===== config.mk =====
export PLATFORM = ihp-sg13g2
export DESIGN_NAME = mips_multicycle_control_flat
export DESIGN_NICKNAME = d
export VERILOG_FILES = /design/src/rtl/mips_multicycle_control_if.sv /design/src/rtl/mips_multicycle_control.sv /design/src/flat_wrapper.sv
export SDC_FILE = /design/constraint.sdc
export NUM_CORES = 1
export LEC_CHECK = 0
export BUFFER_PORTS_ARGS = -buffer_cell sg13g2_buf_4
export CORE_UTILIZATION = 32
export CTS_BUF_LIST = sg13g2_buf_16
export CTS_CLUSTER_DIAMETER = 40
export CTS_CLUSTER_SIZE = 5
export DETAILED_ROUTE_END_ITERATION = 8
export GPL_ROUTABILITY_DRIVEN = 1
export PLACE_DENSITY_LB_ADDON = 0.3
export SLEW_MARGIN = 5
export SYNTH_ARGS = -nofsm -noshare
export SYNTH_HDL_FRONTEND = slang
export SYNTH_SLANG_ARGS = --single-unit

===== constraint.sdc =====
create_clock -name clk -period 1.4 [get_ports clk]
set_input_delay 0 -clock clk [delete_from_list [all_inputs] [get_ports clk]]
set_output_delay 0 -clock clk [all_outputs]
set_load 0.05 [all_outputs]

===== src/rtl/mips_multicycle_control_if.sv =====
// Control bus of the multicycle MIPS sequencer: decoded instruction fields
// and the memory handshake flow in, datapath selects and strobes flow out.
interface mips_multicycle_control_if;
  logic [5:0] Opcode;
  logic [5:0] Funct;
  logic       MemReady;
  logic       PCWrite;
  logic       PCWriteCond;
  logic       PCWriteCondNE;
  logic       IorD;
  logic       MemRead;
  logic       MemWrite;
  logic       IRWrite;
  logic [1:0] MemtoReg;
  logic [1:0] RegDst;
  logic       RegWrite;
  logic [1:0] ALUSrcA;
  logic [1:0] ALUSrcB;
  logic       ExtZero;
  logic [2:0] ALUOp;
  logic [1:0] PCSource;
  logic       Illegal;
  logic [3:0] State;

  // Control unit side: it consumes the instruction fields and drives the strobes.
  modport master (
    input  Opcode, Funct, MemReady,
    output PCWrite, PCWriteCond, PCWriteCondNE, IorD, MemRead, MemWrite,
           IRWrite, MemtoReg, RegDst, RegWrite, ALUSrcA, ALUSrcB, ExtZero,
           ALUOp, PCSource, Illegal, State
  );

  // Datapath side: it supplies the instruction fields and obeys the strobes.
  modport slave (
    output Opcode, Funct, MemReady,
    input  PCWrite, PCWriteCond, PCWriteCondNE, IorD, MemRead, MemWrite,
           IRWrite, MemtoReg, RegDst, RegWrite, ALUSrcA, ALUSrcB, ExtZero,
           ALUOp, PCSource, Illegal, State
  );
endinterface


===== src/rtl/mips_multicycle_control.sv =====
// Moore sequencing FSM for the multicycle MIPS core. Reads the latched
// opcode/funct and issues per-cycle mux selects and write strobes; memory
// states hold until MemReady.
module mips_multicycle_control #(
  parameter logic [3:0] RESET_STATE = 4'd0
) (
  input  logic                           clk,
  input  logic                           reset,
  mips_multicycle_control_if.master      bus
);

  typedef enum logic [3:0] {
    FETCH     = 4'd0,
    DECODE    = 4'd1,
    MEM_ADDR  = 4'd2,
    MEM_READ  = 4'd3,
    MEM_WB    = 4'd4,
    MEM_WRITE = 4'd5,
    R_EXEC    = 4'd6,
    R_WB      = 4'd7,
    BRANCH    = 4'd8,
    JUMP      = 4'd9,
    I_EXEC    = 4'd10,
    I_WB      = 4'd11,
    JAL       = 4'd12,
    JR        = 4'd13,
    UNUSED    = 4'd14,
    ILLEGAL   = 4'd15
  } state_e;

  localparam logic [5:0] OP_RTYPE = 6'h00;
  localparam logic [5:0] OP_J     = 6'h02;
  localparam logic [5:0] OP_JAL   = 6'h03;
  localparam logic [5:0] OP_BEQ   = 6'h04;
  localparam logic [5:0] OP_BNE   = 6'h05;
  localparam logic [5:0] OP_ADDI  = 6'h08;
  localparam logic [5:0] OP_ANDI  = 6'h0C;
  localparam logic [5:0] OP_ORI   = 6'h0D;
  localparam logic [5:0] OP_LUI   = 6'h0F;
  localparam logic [5:0] OP_LW    = 6'h23;
  localparam logic [5:0] OP_SW    = 6'h2B;

  localparam logic [5:0] FN_SLL   = 6'h00;
  localparam logic [5:0] FN_SRL   = 6'h02;
  localparam logic [5:0] FN_JR    = 6'h08;

  state_e state_q, state_d;

  // Raw strobes before the reset gate.
  logic pc_write, ir_write, reg_write, mem_write;

  // State register; asynchronous reset aborts any instruction in flight.
  always_ff @(posedge clk or posedge reset) begin
    if (reset) state_q <= state_e'(RESET_STATE);
    else       state_q <= state_d;
  end

  // Next-state: dispatch from DECODE, memory states wait on MemReady.
  always_comb begin
    state_d = state_q;
    case (state_q)
      FETCH:     if (bus.MemReady) state_d = DECODE;
      DECODE: begin
        case (bus.Opcode)
          OP_RTYPE:                        state_d = (bus.Funct == FN_JR) ? JR : R_EXEC;
          OP_LW, OP_SW:                    state_d = MEM_ADDR;
          OP_BEQ, OP_BNE:                  state_d = BRANCH;
          OP_J:                            state_d = JUMP;
          OP_JAL:                          state_d = JAL;
          OP_ADDI, OP_ANDI, OP_ORI, OP_LUI: state_d = I_EXEC;
          default:                         state_d = ILLEGAL;
        endcase
      end
      MEM_ADDR:  state_d = (bus.Opcode == OP_SW) ? MEM_WRITE : MEM_READ;
      MEM_READ:  if (bus.MemReady) state_d = MEM_WB;
      MEM_WB:    state_d = FETCH;
      MEM_WRITE: if (bus.MemReady) state_d = FETCH;
      R_EXEC:    state_d = R_WB;
      R_WB:      state_d = FETCH;
      BRANCH:    state_d = FETCH;
      JUMP:      state_d = FETCH;
      I_EXEC:    state_d = I_WB;
      I_WB:      state_d = FETCH;
      JAL:       state_d = FETCH;
      JR:        state_d = FETCH;
      ILLEGAL:   state_d = ILLEGAL;
      default:   state_d = FETCH;
    endcase
  end

  // Moore outputs decoded from the current state; everything defaults to 0.
  always_comb begin
    pc_write          = 1'b0;
    ir_write          = 1'b0;
    reg_write         = 1'b0;
    mem_write         = 1'b0;
    bus.PCWriteCond   = 1'b0;
    bus.PCWriteCondNE = 1'b0;
    bus.IorD          = 1'b0;
    bus.MemRead       = 1'b0;
    bus.MemtoReg      = '0;
    bus.RegDst        = '0;
    bus.ALUSrcA       = '0;
    bus.ALUSrcB       = '0;
    bus.ExtZero       = 1'b0;
    bus.ALUOp         = '0;
    bus.PCSource      = '0;
    bus.Illegal       = 1'b0;
    case (state_q)
      FETCH: begin
        bus.MemRead = 1'b1;
        bus.ALUSrcB = 2'b01;
        ir_write    = bus.MemReady;
        pc_write    = bus.MemReady;
      end
      DECODE: begin
        bus.ALUSrcB = 2'b11;
      end
      MEM_ADDR: begin
        bus.ALUSrcA = 2'b01;
        bus.ALUSrcB = 2'b10;
      end
      MEM_READ: begin
        bus.MemRead = 1'b1;
        bus.IorD    = 1'b1;
      end
      MEM_WB: begin
        reg_write    = 1'b1;
        bus.MemtoReg = 2'b01;
      end
      MEM_WRITE: begin
        mem_write = 1'b1;
        bus.IorD  = 1'b1;
      end
      R_EXEC: begin
        bus.ALUSrcA = (bus.Funct == FN_SLL || bus.Funct == FN_SRL) ? 2'b10 : 2'b01;
        bus.ALUOp   = 3'b111;
      end
      R_WB: begin
        reg_write  = 1'b1;
        bus.RegDst = 2'b01;
      end
      BRANCH: begin
        bus.ALUSrcA       = 2'b01;
        bus.ALUOp         = 3'b001;
        bus.PCSource      = 2'b01;
        bus.PCWriteCond   = (bus.Opcode == OP_BEQ);
        bus.PCWriteCondNE = (bus.Opcode == OP_BNE);
      end
      JUMP: begin
        pc_write     = 1'b1;
        bus.PCSource = 2'b10;
      end
      I_EXEC: begin
        bus.ALUSrcA = 2'b01;
        bus.ALUSrcB = 2'b10;
        case (bus.Opcode)
          OP_ANDI: begin bus.ALUOp = 3'b101; bus.ExtZero = 1'b1; end
          OP_ORI:  begin bus.ALUOp = 3'b100; bus.ExtZero = 1'b1; end
          OP_LUI:  bus.ALUOp = 3'b110;
          default: bus.ALUOp = 3'b000;
        endcase
      end
      I_WB: begin
        reg_write = 1'b1;
      end
      JAL: begin
        // $31 takes the current PC, which FETCH already advanced to PC+4.
        pc_write     = 1'b1;
        bus.PCSource = 2'b10;
        reg_write    = 1'b1;
        bus.RegDst   = 2'b10;
        bus.MemtoReg = 2'b10;
      end
      JR: begin
        pc_write     = 1'b1;
        bus.PCSource = 2'b11;
      end
      ILLEGAL: begin
        bus.Illegal = 1'b1;
      end
      default: ;
    endcase
  end

  // State-changing strobes are held off for as long as reset is high.
  always_comb begin
    bus.PCWrite  = pc_write  & ~reset;
    bus.IRWrite  = ir_write  & ~reset;
    bus.RegWrite = reg_write & ~reset;
    bus.MemWrite = mem_write & ~reset;
    bus.State    = state_q;
  end

endmodule

===== src/flat_wrapper.sv =====
// flat-port wrapper written by rule: the top's interface ports become plain ports
module mips_multicycle_control_flat 
#(
  parameter logic [3:0] RESET_STATE = 4'd0
)
  (clk, reset, bus_Opcode, bus_Funct, bus_MemReady, bus_PCWrite, bus_PCWriteCond, bus_PCWriteCondNE, bus_IorD, bus_MemRead, bus_MemWrite, bus_IRWrite, bus_MemtoReg, bus_RegDst, bus_RegWrite, bus_ALUSrcA, bus_ALUSrcB, bus_ExtZero, bus_ALUOp, bus_PCSource, bus_Illegal, bus_State);
  mips_multicycle_control_if bus_i ();
  input  logic clk;
  input  logic reset;
  input wire logic [$bits(bus_i.Opcode)-1:0] bus_Opcode;
  input wire logic [$bits(bus_i.Funct)-1:0] bus_Funct;
  input wire logic [$bits(bus_i.MemReady)-1:0] bus_MemReady;
  output wire logic [$bits(bus_i.PCWrite)-1:0] bus_PCWrite;
  output wire logic [$bits(bus_i.PCWriteCond)-1:0] bus_PCWriteCond;
  output wire logic [$bits(bus_i.PCWriteCondNE)-1:0] bus_PCWriteCondNE;
  output wire logic [$bits(bus_i.IorD)-1:0] bus_IorD;
  output wire logic [$bits(bus_i.MemRead)-1:0] bus_MemRead;
  output wire logic [$bits(bus_i.MemWrite)-1:0] bus_MemWrite;
  output wire logic [$bits(bus_i.IRWrite)-1:0] bus_IRWrite;
  output wire logic [$bits(bus_i.MemtoReg)-1:0] bus_MemtoReg;
  output wire logic [$bits(bus_i.RegDst)-1:0] bus_RegDst;
  output wire logic [$bits(bus_i.RegWrite)-1:0] bus_RegWrite;
  output wire logic [$bits(bus_i.ALUSrcA)-1:0] bus_ALUSrcA;
  output wire logic [$bits(bus_i.ALUSrcB)-1:0] bus_ALUSrcB;
  output wire logic [$bits(bus_i.ExtZero)-1:0] bus_ExtZero;
  output wire logic [$bits(bus_i.ALUOp)-1:0] bus_ALUOp;
  output wire logic [$bits(bus_i.PCSource)-1:0] bus_PCSource;
  output wire logic [$bits(bus_i.Illegal)-1:0] bus_Illegal;
  output wire logic [$bits(bus_i.State)-1:0] bus_State;
  assign bus_i.Opcode = bus_Opcode;
  assign bus_i.Funct = bus_Funct;
  assign bus_i.MemReady = bus_MemReady;
  assign bus_PCWrite = bus_i.PCWrite;
  assign bus_PCWriteCond = bus_i.PCWriteCond;
  assign bus_PCWriteCondNE = bus_i.PCWriteCondNE;
  assign bus_IorD = bus_i.IorD;
  assign bus_MemRead = bus_i.MemRead;
  assign bus_MemWrite = bus_i.MemWrite;
  assign bus_IRWrite = bus_i.IRWrite;
  assign bus_MemtoReg = bus_i.MemtoReg;
  assign bus_RegDst = bus_i.RegDst;
  assign bus_RegWrite = bus_i.RegWrite;
  assign bus_ALUSrcA = bus_i.ALUSrcA;
  assign bus_ALUSrcB = bus_i.ALUSrcB;
  assign bus_ExtZero = bus_i.ExtZero;
  assign bus_ALUOp = bus_i.ALUOp;
  assign bus_PCSource = bus_i.PCSource;
  assign bus_Illegal = bus_i.Illegal;
  assign bus_State = bus_i.State;
  mips_multicycle_control #(.RESET_STATE(RESET_STATE)) u_core (.clk(clk), .reset(reset), .bus(bus_i));
endmodule

==> results.toml, run 1 <==
[placement]
io_buffers = 41
gp_congestion = 0.540
place_hpwl_um = 3560

[route]
vias = 1070
drc = 0
drt_iter0_drc = 86
wl_um = 4280
dr.pass1.iters = 4
wire_per_inst_um = 23.8
antenna_left = 0
vias_per_cell = 5.94

[grt]
grt_max_degree = 9
grt_pass1_vias = 1105
grt_overflow = 0
antenna_found_initial = 0
grt_pass1_wl_um = 7070
track_usage_pct = 5.99

[worst_hold_path]
min_to = "u_core.bus.State[2]"
holdCritStartpoint = "bus_MemReady"
holdPathStages = 3
hp-class = "input port to register"

[clock_network]
clkTransAtPathRegs_ns = 0.02
clkSinkCount = 4
cts_buffers = 3
cts_hold_buf = 0
clkLatencyLatePin_ns = 0.12
clockBufferDepth = 2
post-cts-setup-buffer-count = 0
cts_max_level = 1
clock_tree.root_cell = "buf_16"
cts_tree = "done"
cts-resized-gates = 0

[worst_setup_path]
cp-start-kind = "register"
r2r_start = "u_core.bus.State[0]"
crit_path_max_incr_delay_ns = 0.27
critPathKind = "register to output pin"
crit_chain = "inv_4 -> nor4_2 -> nand4_1 -> or3_1 -> o21ai_1 -> buf_4"
arrival_ns = 1.23
timing.reg2reg.setup_slack_ns = 0.27
cp_top_family = "simple AND/OR/NAND/NOR gates"
r2r_cells = 6
path_buf_inv = 2
worstReg2RegEnd = "u_core.bus.State[2]"
cp_max_fo = 8
endpoint_kind = "output pin"
required_ns = 1.40
cpMaxStageDelayCell = "dfrbpq_1"

[timing]
finalSetupViolCount = 0
fmax_ghz = 0.811
tns_ns = 0
fin_crit_sh_pct = 88.1
rsz0062_at_grt = "false"
holdWs_ns = 0.0861
fin_skew_ns = 0.00165
maxSlewViolCount = 0
layout_min_cycle_time_ns = 1.23
drv_fanout = 0
tightest_slew_ns = 0.198
slew_headroom_pct = 92.1
hold_violations = 0

[pwr]
p_clk_share_pct = 19.8
ir_drop_mv = 4.82
switching_share_pct = 48.2
power_density_nw_per_um2 = 888
p_int_uw = 988
seqPwrFrac_pct = 15.0
power.switching_uw = 920
p_leak_uw = 0.144
combPwrFrac_pct = 65.2

[synth]
synth_seq_cells = 4
synth_comb_area_leader = "simple AND/OR/NAND/NOR gates"
syn_nets = 150
synthXorXnorAreaFrac_pct = 2.07
yosys.area.top_type_share_pct = 14.0
postSynthCellCount = 135
synthMostInstantiatedCell = "nor2_1"
synth.cell_area_um2 = 1400
synth.avg_cell_area_um2 = 10.4
yosys-mux-area-fraction_pct = 1.30
synth_ff_type = "dfrbpq_1"
ys_top_cells_by_count = "nor2_1, nand2_1, o21ai_1"
synth-compound-area-share_pct = 25.9
synth_simple_gate_area_share_pct = 46.9
synth.yosys.warnings = 1
seq_area_frac_synth_pct = 14.0
synthTopCellsByArea = "dfrbpq_1, nor2_1, o21ai_1"
synth_area_leader_cell = "dfrbpq_1"
synth_cell_types = 26

[flow_run]
cap_violations = 0

[floorplanning]
num_io_pins = 42
die_y_um = 101
die_area_um2 = 10200
core.rowCount = 17
die_x_um = 101
design.core.area_um2 = 4230
nWellTaps = 0
start_util_pct = 33.1

[final_layout]
n_antenna_cell = 0
nets = 197
seq_area_um2 = 196
drive_gt1_share_pct = 27.8
fillers = 272
multi_input_area_um2 = 1090
largest_register_ffs = 4
syn_to_final_growth_pct = 53.4

[outcome]
status = "completed"
==> cell usage in the layout (no fill, tap or decap), drive strengths merged, types with 3 or more instances in the layout <==
cell / count
buf: 53
nand2b: 3
dfrbpq: 4
a21oi: 13
and2: 5
o21ai: 14
nor2b: 6
nor4: 5
inv: 11
nor2: 18
and3: 4
nand2: 16
nor3: 8
a21o: 3
a221oi: 4
==> worst max-delay path by stage <==
stage / start / endpoint / slack, ns / cells past startpoint
CTS: u_core.bus.State[3] / bus_ALUOp[0] / 0.16 / 6
global placement: u_core.bus.State[2] / u_core.bus.State[2] / 0.30 / 6
floorplan: u_core.bus.State[3] / bus_RegDst[1] / 0.02 / 4
detailed placement: u_core.bus.State[0] / u_core.bus.State[2] / 0.28 / 6
finish: u_core.bus.State[3] / bus_ALUOp[0] / 0.17 / 6
global route: u_core.bus.State[3] / bus_ALUOp[0] / 0.05 / 6
==> power by group through the flow <==
stage	clock [µW]	combinational, µW	sequential, µW
after floorplan	0	756	351
after global placement	0	1230	286
after detailed placement	0	1250	286
after CTS	381	1260	286
after global routing	390	1340	296
final	378	1250	285
==> through the flow <==
step                setup WS, ns  area [µm²]  utilization [%]  power, µW  std cells
floorplan                 0.0206        1420                -       1110        135
global placement           0.302        2010             47.6       1520        177
detailed placement         0.283        2010             47.6       1540        177
CTS                        0.155        2150             50.8       1920        180
global route              0.0518        2150             50.8       2020        180
finish                     0.167        2150             50.8       1910        180
==> kinds of logic after synthesis <==
family / count (synthesis)
AND/OR/NAND/NOR: 73
AO/OA/AOI/OAI: 36
buffers and inverters: 19
flip-flops: 4
XOR/XNOR: 2
multiplexers: 1
==> worst min-delay path: stages <==
cell	delay (ns)
buf_4	0.08
inv_1	0.03
a22oi_1	0.05
==> final cells by class <==
class	count	area share (%)
Clock buffer	3	6.33
Timing Repair Buffer	50	30.7
Inverter	11	3.29
Sequential cell	4	9.12
Multi-Input combinational cell	112	50.5
==> layer usage <==
metal	GRT usage [%]	wire (µm)
Metal5	0	0
Metal4	0	49
Metal3	9.40	2050
Metal2	15.4	2170
Note: power is estimated with default switching activity, not from simulation.
==> run 2, diff against run 1 <==
--- a/config.mk
+++ b/config.mk
@@ -7,4 +7,5 @@
 export LEC_CHECK = 0
 export BUFFER_PORTS_ARGS = -buffer_cell sg13g2_buf_4
+export CAP_MARGIN = 20
 export CORE_UTILIZATION = 32
 export CTS_BUF_LIST = sg13g2_buf_16
==> constraint.sdc (replaced) <==
create_clock -name clk -period 1.4 [get_ports clk]
set_input_delay 0.21 -clock clk [delete_from_list [all_inputs] [get_ports clk]]
set_output_delay 0.21 -clock clk [all_outputs]
set_load 0.05 [all_outputs]
==> results.toml, run 2 (synthesis results as in run 1) <==
[outcome]
status = "completed"

[worst_setup_path]
endpoint_kind = "output pin"
path_buf_inv = 3
startpoint = "u_core.bus.State[3]"
cp-start-kind = "register"
cp.depth = 6
worstReg2RegEnd = "u_core.bus.State[2]"
r2r_cells = 7
arrival_ns = 1.08
cpMaxStageDelayCell = "dfrbpq_2"
r2r_start = "u_core.bus.State[2]"
cp_max_fo = 8
crit_end = "bus_ALUOp[2]"
cp_top_family = "buffers and inverters"
required_ns = 1.19
crit_chain = "inv_4 -> nor4_2 -> nand4_1 -> buf_2 -> o21ai_1 -> buf_4"
crit_path_max_incr_delay_ns = 0.24
critPathKind = "register to output pin"
timing.reg2reg.setup_slack_ns = 0.24

[final_layout]
final_cell_mix = "buf_4, nor2_1, nand2_1, o21ai_1, a21oi_1"
largest_register_ffs = 4
stdcell_area_um2 = 2200
nets = 202
fillers = 275
layout_commonest_cell = "buf_4"
syn_to_final_growth_pct = 57.4
drive_gt1_share_pct = 30.1
n_antenna_cell = 0
layoutNonFillerInstCount = 186
final_util_pct = 52.2

[route]
vias = 1088
wl_um = 4270
drc = 0
vias_per_cell = 5.85
drt_iter0_drc = 38
dr.pass1.iters = 4
wire_per_inst_um = 22.9
antenna_left = 0

[placement]
io_buffers = 41
dp.cells = 182
place_hpwl_um = 3570
gp_congestion = 0.535
place_area_um2 = 2060

[clock_network]
clkTransAtPathRegs_ns = 0.02
clockBufferDepth = 2
clock_tree.root_cell = "buf_16"
clkSinkCount = 4
cts_hold_buf = 0
cts_tree = "done"
cts_max_level = 1
clkLatencyLatePin_ns = 0.12
cts_buffers = 3

[floorplanning]
die_y_um = 101
design.core.area_um2 = 4230
core.rowCount = 17
die_x_um = 101
nWellTaps = 0
start_util_pct = 33.1
num_io_pins = 42
die_area_um2 = 10200

[timing]
rsz0062_at_grt = "false"
layout_min_cycle_time_ns = 1.29
tns_ns = 0
hold_violations = 0
tightest_slew_ns = 0.177
drv_fanout = 0
maxSlewViolCount = 0
finalSetupViolCount = 0
fin_skew_ns = 0.0000237
fmax_ghz = 0.777
slew_headroom_pct = 93.0
fin_crit_sh_pct = 91.9

[grt]
grt_overflow = 0
top_usage_layer = "Metal2"
grt_pass1_wl_um = 6930
grt_use_metal2_pct = 16.2
grt_max_degree = 9
track_usage_pct = 5.91
antenna_found_initial = 0
grt_pass1_vias = 1089
use_metal4_pct = 0
grt_use_metal3_pct = 8.54

[pwr]
seqPwrFrac_pct = 14.8
switching_share_pct = 48.1
combPwrFrac_pct = 65.6
power.switching_uw = 937
totalPowerFinal_uw = 1950
power_density_nw_per_um2 = 884
p_clk_share_pct = 19.7
p_int_uw = 1010
p_leak_uw = 0.140
ir_drop_mv = 7.63

[flow_run]
cap_violations = 0

[worst_hold_path]
hp-class = "input port to register"
holdCritStartpoint = "bus_MemReady"
-- run 2: cell count changes in the layout (fill, tap and decap cells not counted), sizes merged --
cell,delta
inv,+1
buf,+5
-- run 2: worst min-delay path, stage by stage --
cell and delay (ns):
buf_4 0.07, inv_1 0.03, a22oi_1 0.05
-- run 2: worst min path at each step --
stage / to / slack [ns] / depth (start not counted)
global placement: u_core.bus.State[2] / 0.41 / 3
global route: u_core.bus.State[2] / 0.29 / 3
finish: u_core.bus.State[2] / 0.29 / 3
floorplan: u_core.bus.State[2] / 0.31 / 2
CTS: u_core.bus.State[2] / 0.29 / 3
detailed placement: u_core.bus.State[2] / 0.41 / 3
-- run 2: area by class of cell --
class | count | area, µm² | area share [%]
inverters | 11 | 70.8 | 3.21
flip-flops and latches | 4 | 200 | 9.05
clock inverters | 1 | 5.44 | 0.247
multi-input cells | 112 | 1090 | 49.5
repair buffers | 55 | 700 | 31.8
clock buffers | 3 | 136 | 6.17
-- run 2: metrics by stage --
stage | setup slack [ns] | hold slack [ns]
after floorplan | 0.0292 | 0.307
after global placement | 0.191 | 0.410
after detailed placement | 0.147 | 0.410
after CTS | 0.0444 | 0.286
after global routing | 0.0112 | 0.293
final | 0.114 | 0.289
-- run 2: routing by layer --
layer	wire length, µm	vias up
Metal4	118	0
Metal2	2270	482
Metal1	-	571
Metal3	1880	35
Metal5	0	-
-- run 2: timing repair --
item / 4_1_cts / 5_1_grt
gates resized for setup: 0 / 2
setup endpoints to repair: 0 / 3
setup buffers: 0 / 0
endpoints found under the hold margin: 0 / 0
-- run 2: power by group through the flow --
stage          sequential [µW]  combinational [µW]  clock, µW
2_1_floorplan              356                 758          0
3_3_place_gp               287                1260          0
3_5_place_dp               288                1270          0
4_1_cts                    288                1280        385
5_1_grt                    294                1380        394
6_report                   287                1280        383
==> run 3, diff against run 2 <==
Settings changed: PLACE_DENSITY set to 0.57, PLACE_DENSITY_LB_ADDON 0.3 to not set, SKIP_CTS_REPAIR_TIMING set to 1.
==> results.toml, run 3 (synthesis results as in run 1) <==
[timing]
maxSlewViolCount = 0
layout_min_cycle_time_ns = 1.28
slew_headroom_pct = 92.4
drv_fanout = 0
hold_violations = 0
rsz0062_at_grt = "false"
fmax_ghz = 0.779
fin_skew_ns = 0.00141
tightest_slew_ns = 0.190
finalSetupViolCount = 0
tns_ns = 0
fin_crit_sh_pct = 91.7

[worst_hold_path]
hp-class = "input port to register"

[worst_setup_path]
cp-start-kind = "register"
cp_top_family = "buffers and inverters"
crit_path_max_incr_delay_ns = 0.21
cp_max_fo = 5
path_buf_inv = 3
critPathKind = "register to output pin"
cpMaxStageDelayCell = "dfrbpq_2"
endpoint_kind = "output pin"
required_ns = 1.19
arrival_ns = 1.07
crit_chain = "inv_4 -> nor4_2 -> nand4_1 -> buf_1 -> o21ai_1 -> buf_4"

[clock_network]
cts_buffers = 3
clkSinkCount = 4
clkTransAtPathRegs_ns = 0.02
cts_max_level = 1
clockBufferDepth = 2
clock_tree.root_cell = "buf_16"
cts_tree = "done"
clkLatencyLatePin_ns = 0.12

[floorplanning]
nWellTaps = 0
num_io_pins = 42
design.core.area_um2 = 4230
die_area_um2 = 10200
die_y_um = 101
die_x_um = 101
core.rowCount = 17
start_util_pct = 33.1

[grt]
grt_overflow = 0
grt_pass1_vias = 1125
grt_max_degree = 9
track_usage_pct = 5.90
grt_pass1_wl_um = 7120
antenna_found_initial = 0

[placement]
io_buffers = 41
place_hpwl_um = 3620
gp_congestion = 0.540

[outcome]
status = "completed"

[flow_run]
cap_violations = 0

[final_layout]
largest_register_ffs = 4
final_cell_mix = "buf_4, nor2_1, nand2_1, o21ai_1"
drive_gt1_share_pct = 29.2
nets = 201
final_util_pct = 51.9
n_antenna_cell = 0
layout_commonest_cell = "buf_4"
syn_to_final_growth_pct = 56.6

[pwr]
ir_drop_mv = 2.95
p_leak_uw = 0.144
power_density_nw_per_um2 = 877

[route]
wire_per_inst_um = 22.9
wl_um = 4230
antenna_left = 0
vias_per_cell = 5.95
dr.pass1.iters = 4
vias = 1101
drc = 0
drt_iter0_drc = 85
## run 3: cell type report
class / count / area (µm²)
fill: 257 / 2030
multi-input combinational: 112 / 1090
timing repair buffer: 54 / 689
sequential: 4 / 200
clock buffer: 3 / 136
inverter: 11 / 70.8
clock inverter: 1 / 5.44
## run 3: worst register-to-register path: stages, from the launching register on
cell and delay [ns]:
dfrbpq_1 0.26, buf_1 0.15, nand2_1 0.15, nor2_1 0.16
a21o_1 0.11, a21oi_1 0.04, a22oi_1 0.09
## run 3: power breakdown
part,total (µW),internal (µW),switching [µW]
registers,284,236,48.7
clock network,374,313,61.6
logic,1270,456,809
total,1920,1000,919
## run 3: stage by stage
| stage | cells | total power, µW | hold WS (ns) | setup slack, ns | instance area [µm²] |
|---|---|---|---|---|---|
| floorplan | 135 | 1110 | 0.307 | 0.0292 | 1430 |
| global placement | 181 | 1550 | 0.397 | 0.182 | 2050 |
| detailed placement | 181 | 1550 | 0.396 | 0.155 | 2050 |
| CTS | 185 | 1930 | 0.275 | 0.0973 | 2190 |
| global route | 185 | 2060 | 0.290 | 0.0152 | 2190 |
| finish | 185 | 1920 | 0.278 | 0.117 | 2190 |
## run 3: path summary, 6_finish.rpt
check	start	end	slack, ns	depth (start not counted)
worst max-delay path	u_core.bus.State[3]	bus_ALUOp[2]	0.12	6
worst min-delay path	bus_MemReady	u_core.bus.State[2]	0.28	3
worst max register to register	u_core.bus.State[2]	u_core.bus.State[2]	0.30	6
worst min register to register	u_core.bus.State[1]	u_core.bus.State[1]	0.50	3
max in group asynchronous	reset	u_core.bus.State[3]	0.99	2
min in group asynchronous	reset	u_core.bus.State[2]	0.39	2
## run 3: metal layers
layer	global-route usage, %	up-vias	routed length (µm)	part of all wire [%]
Metal1	-	569	-	-
Metal2	15.7	509	2270	54
Metal3	8.81	23	1870	44
Metal4	0	0	91	2.1
Metal5	0	-	0	0
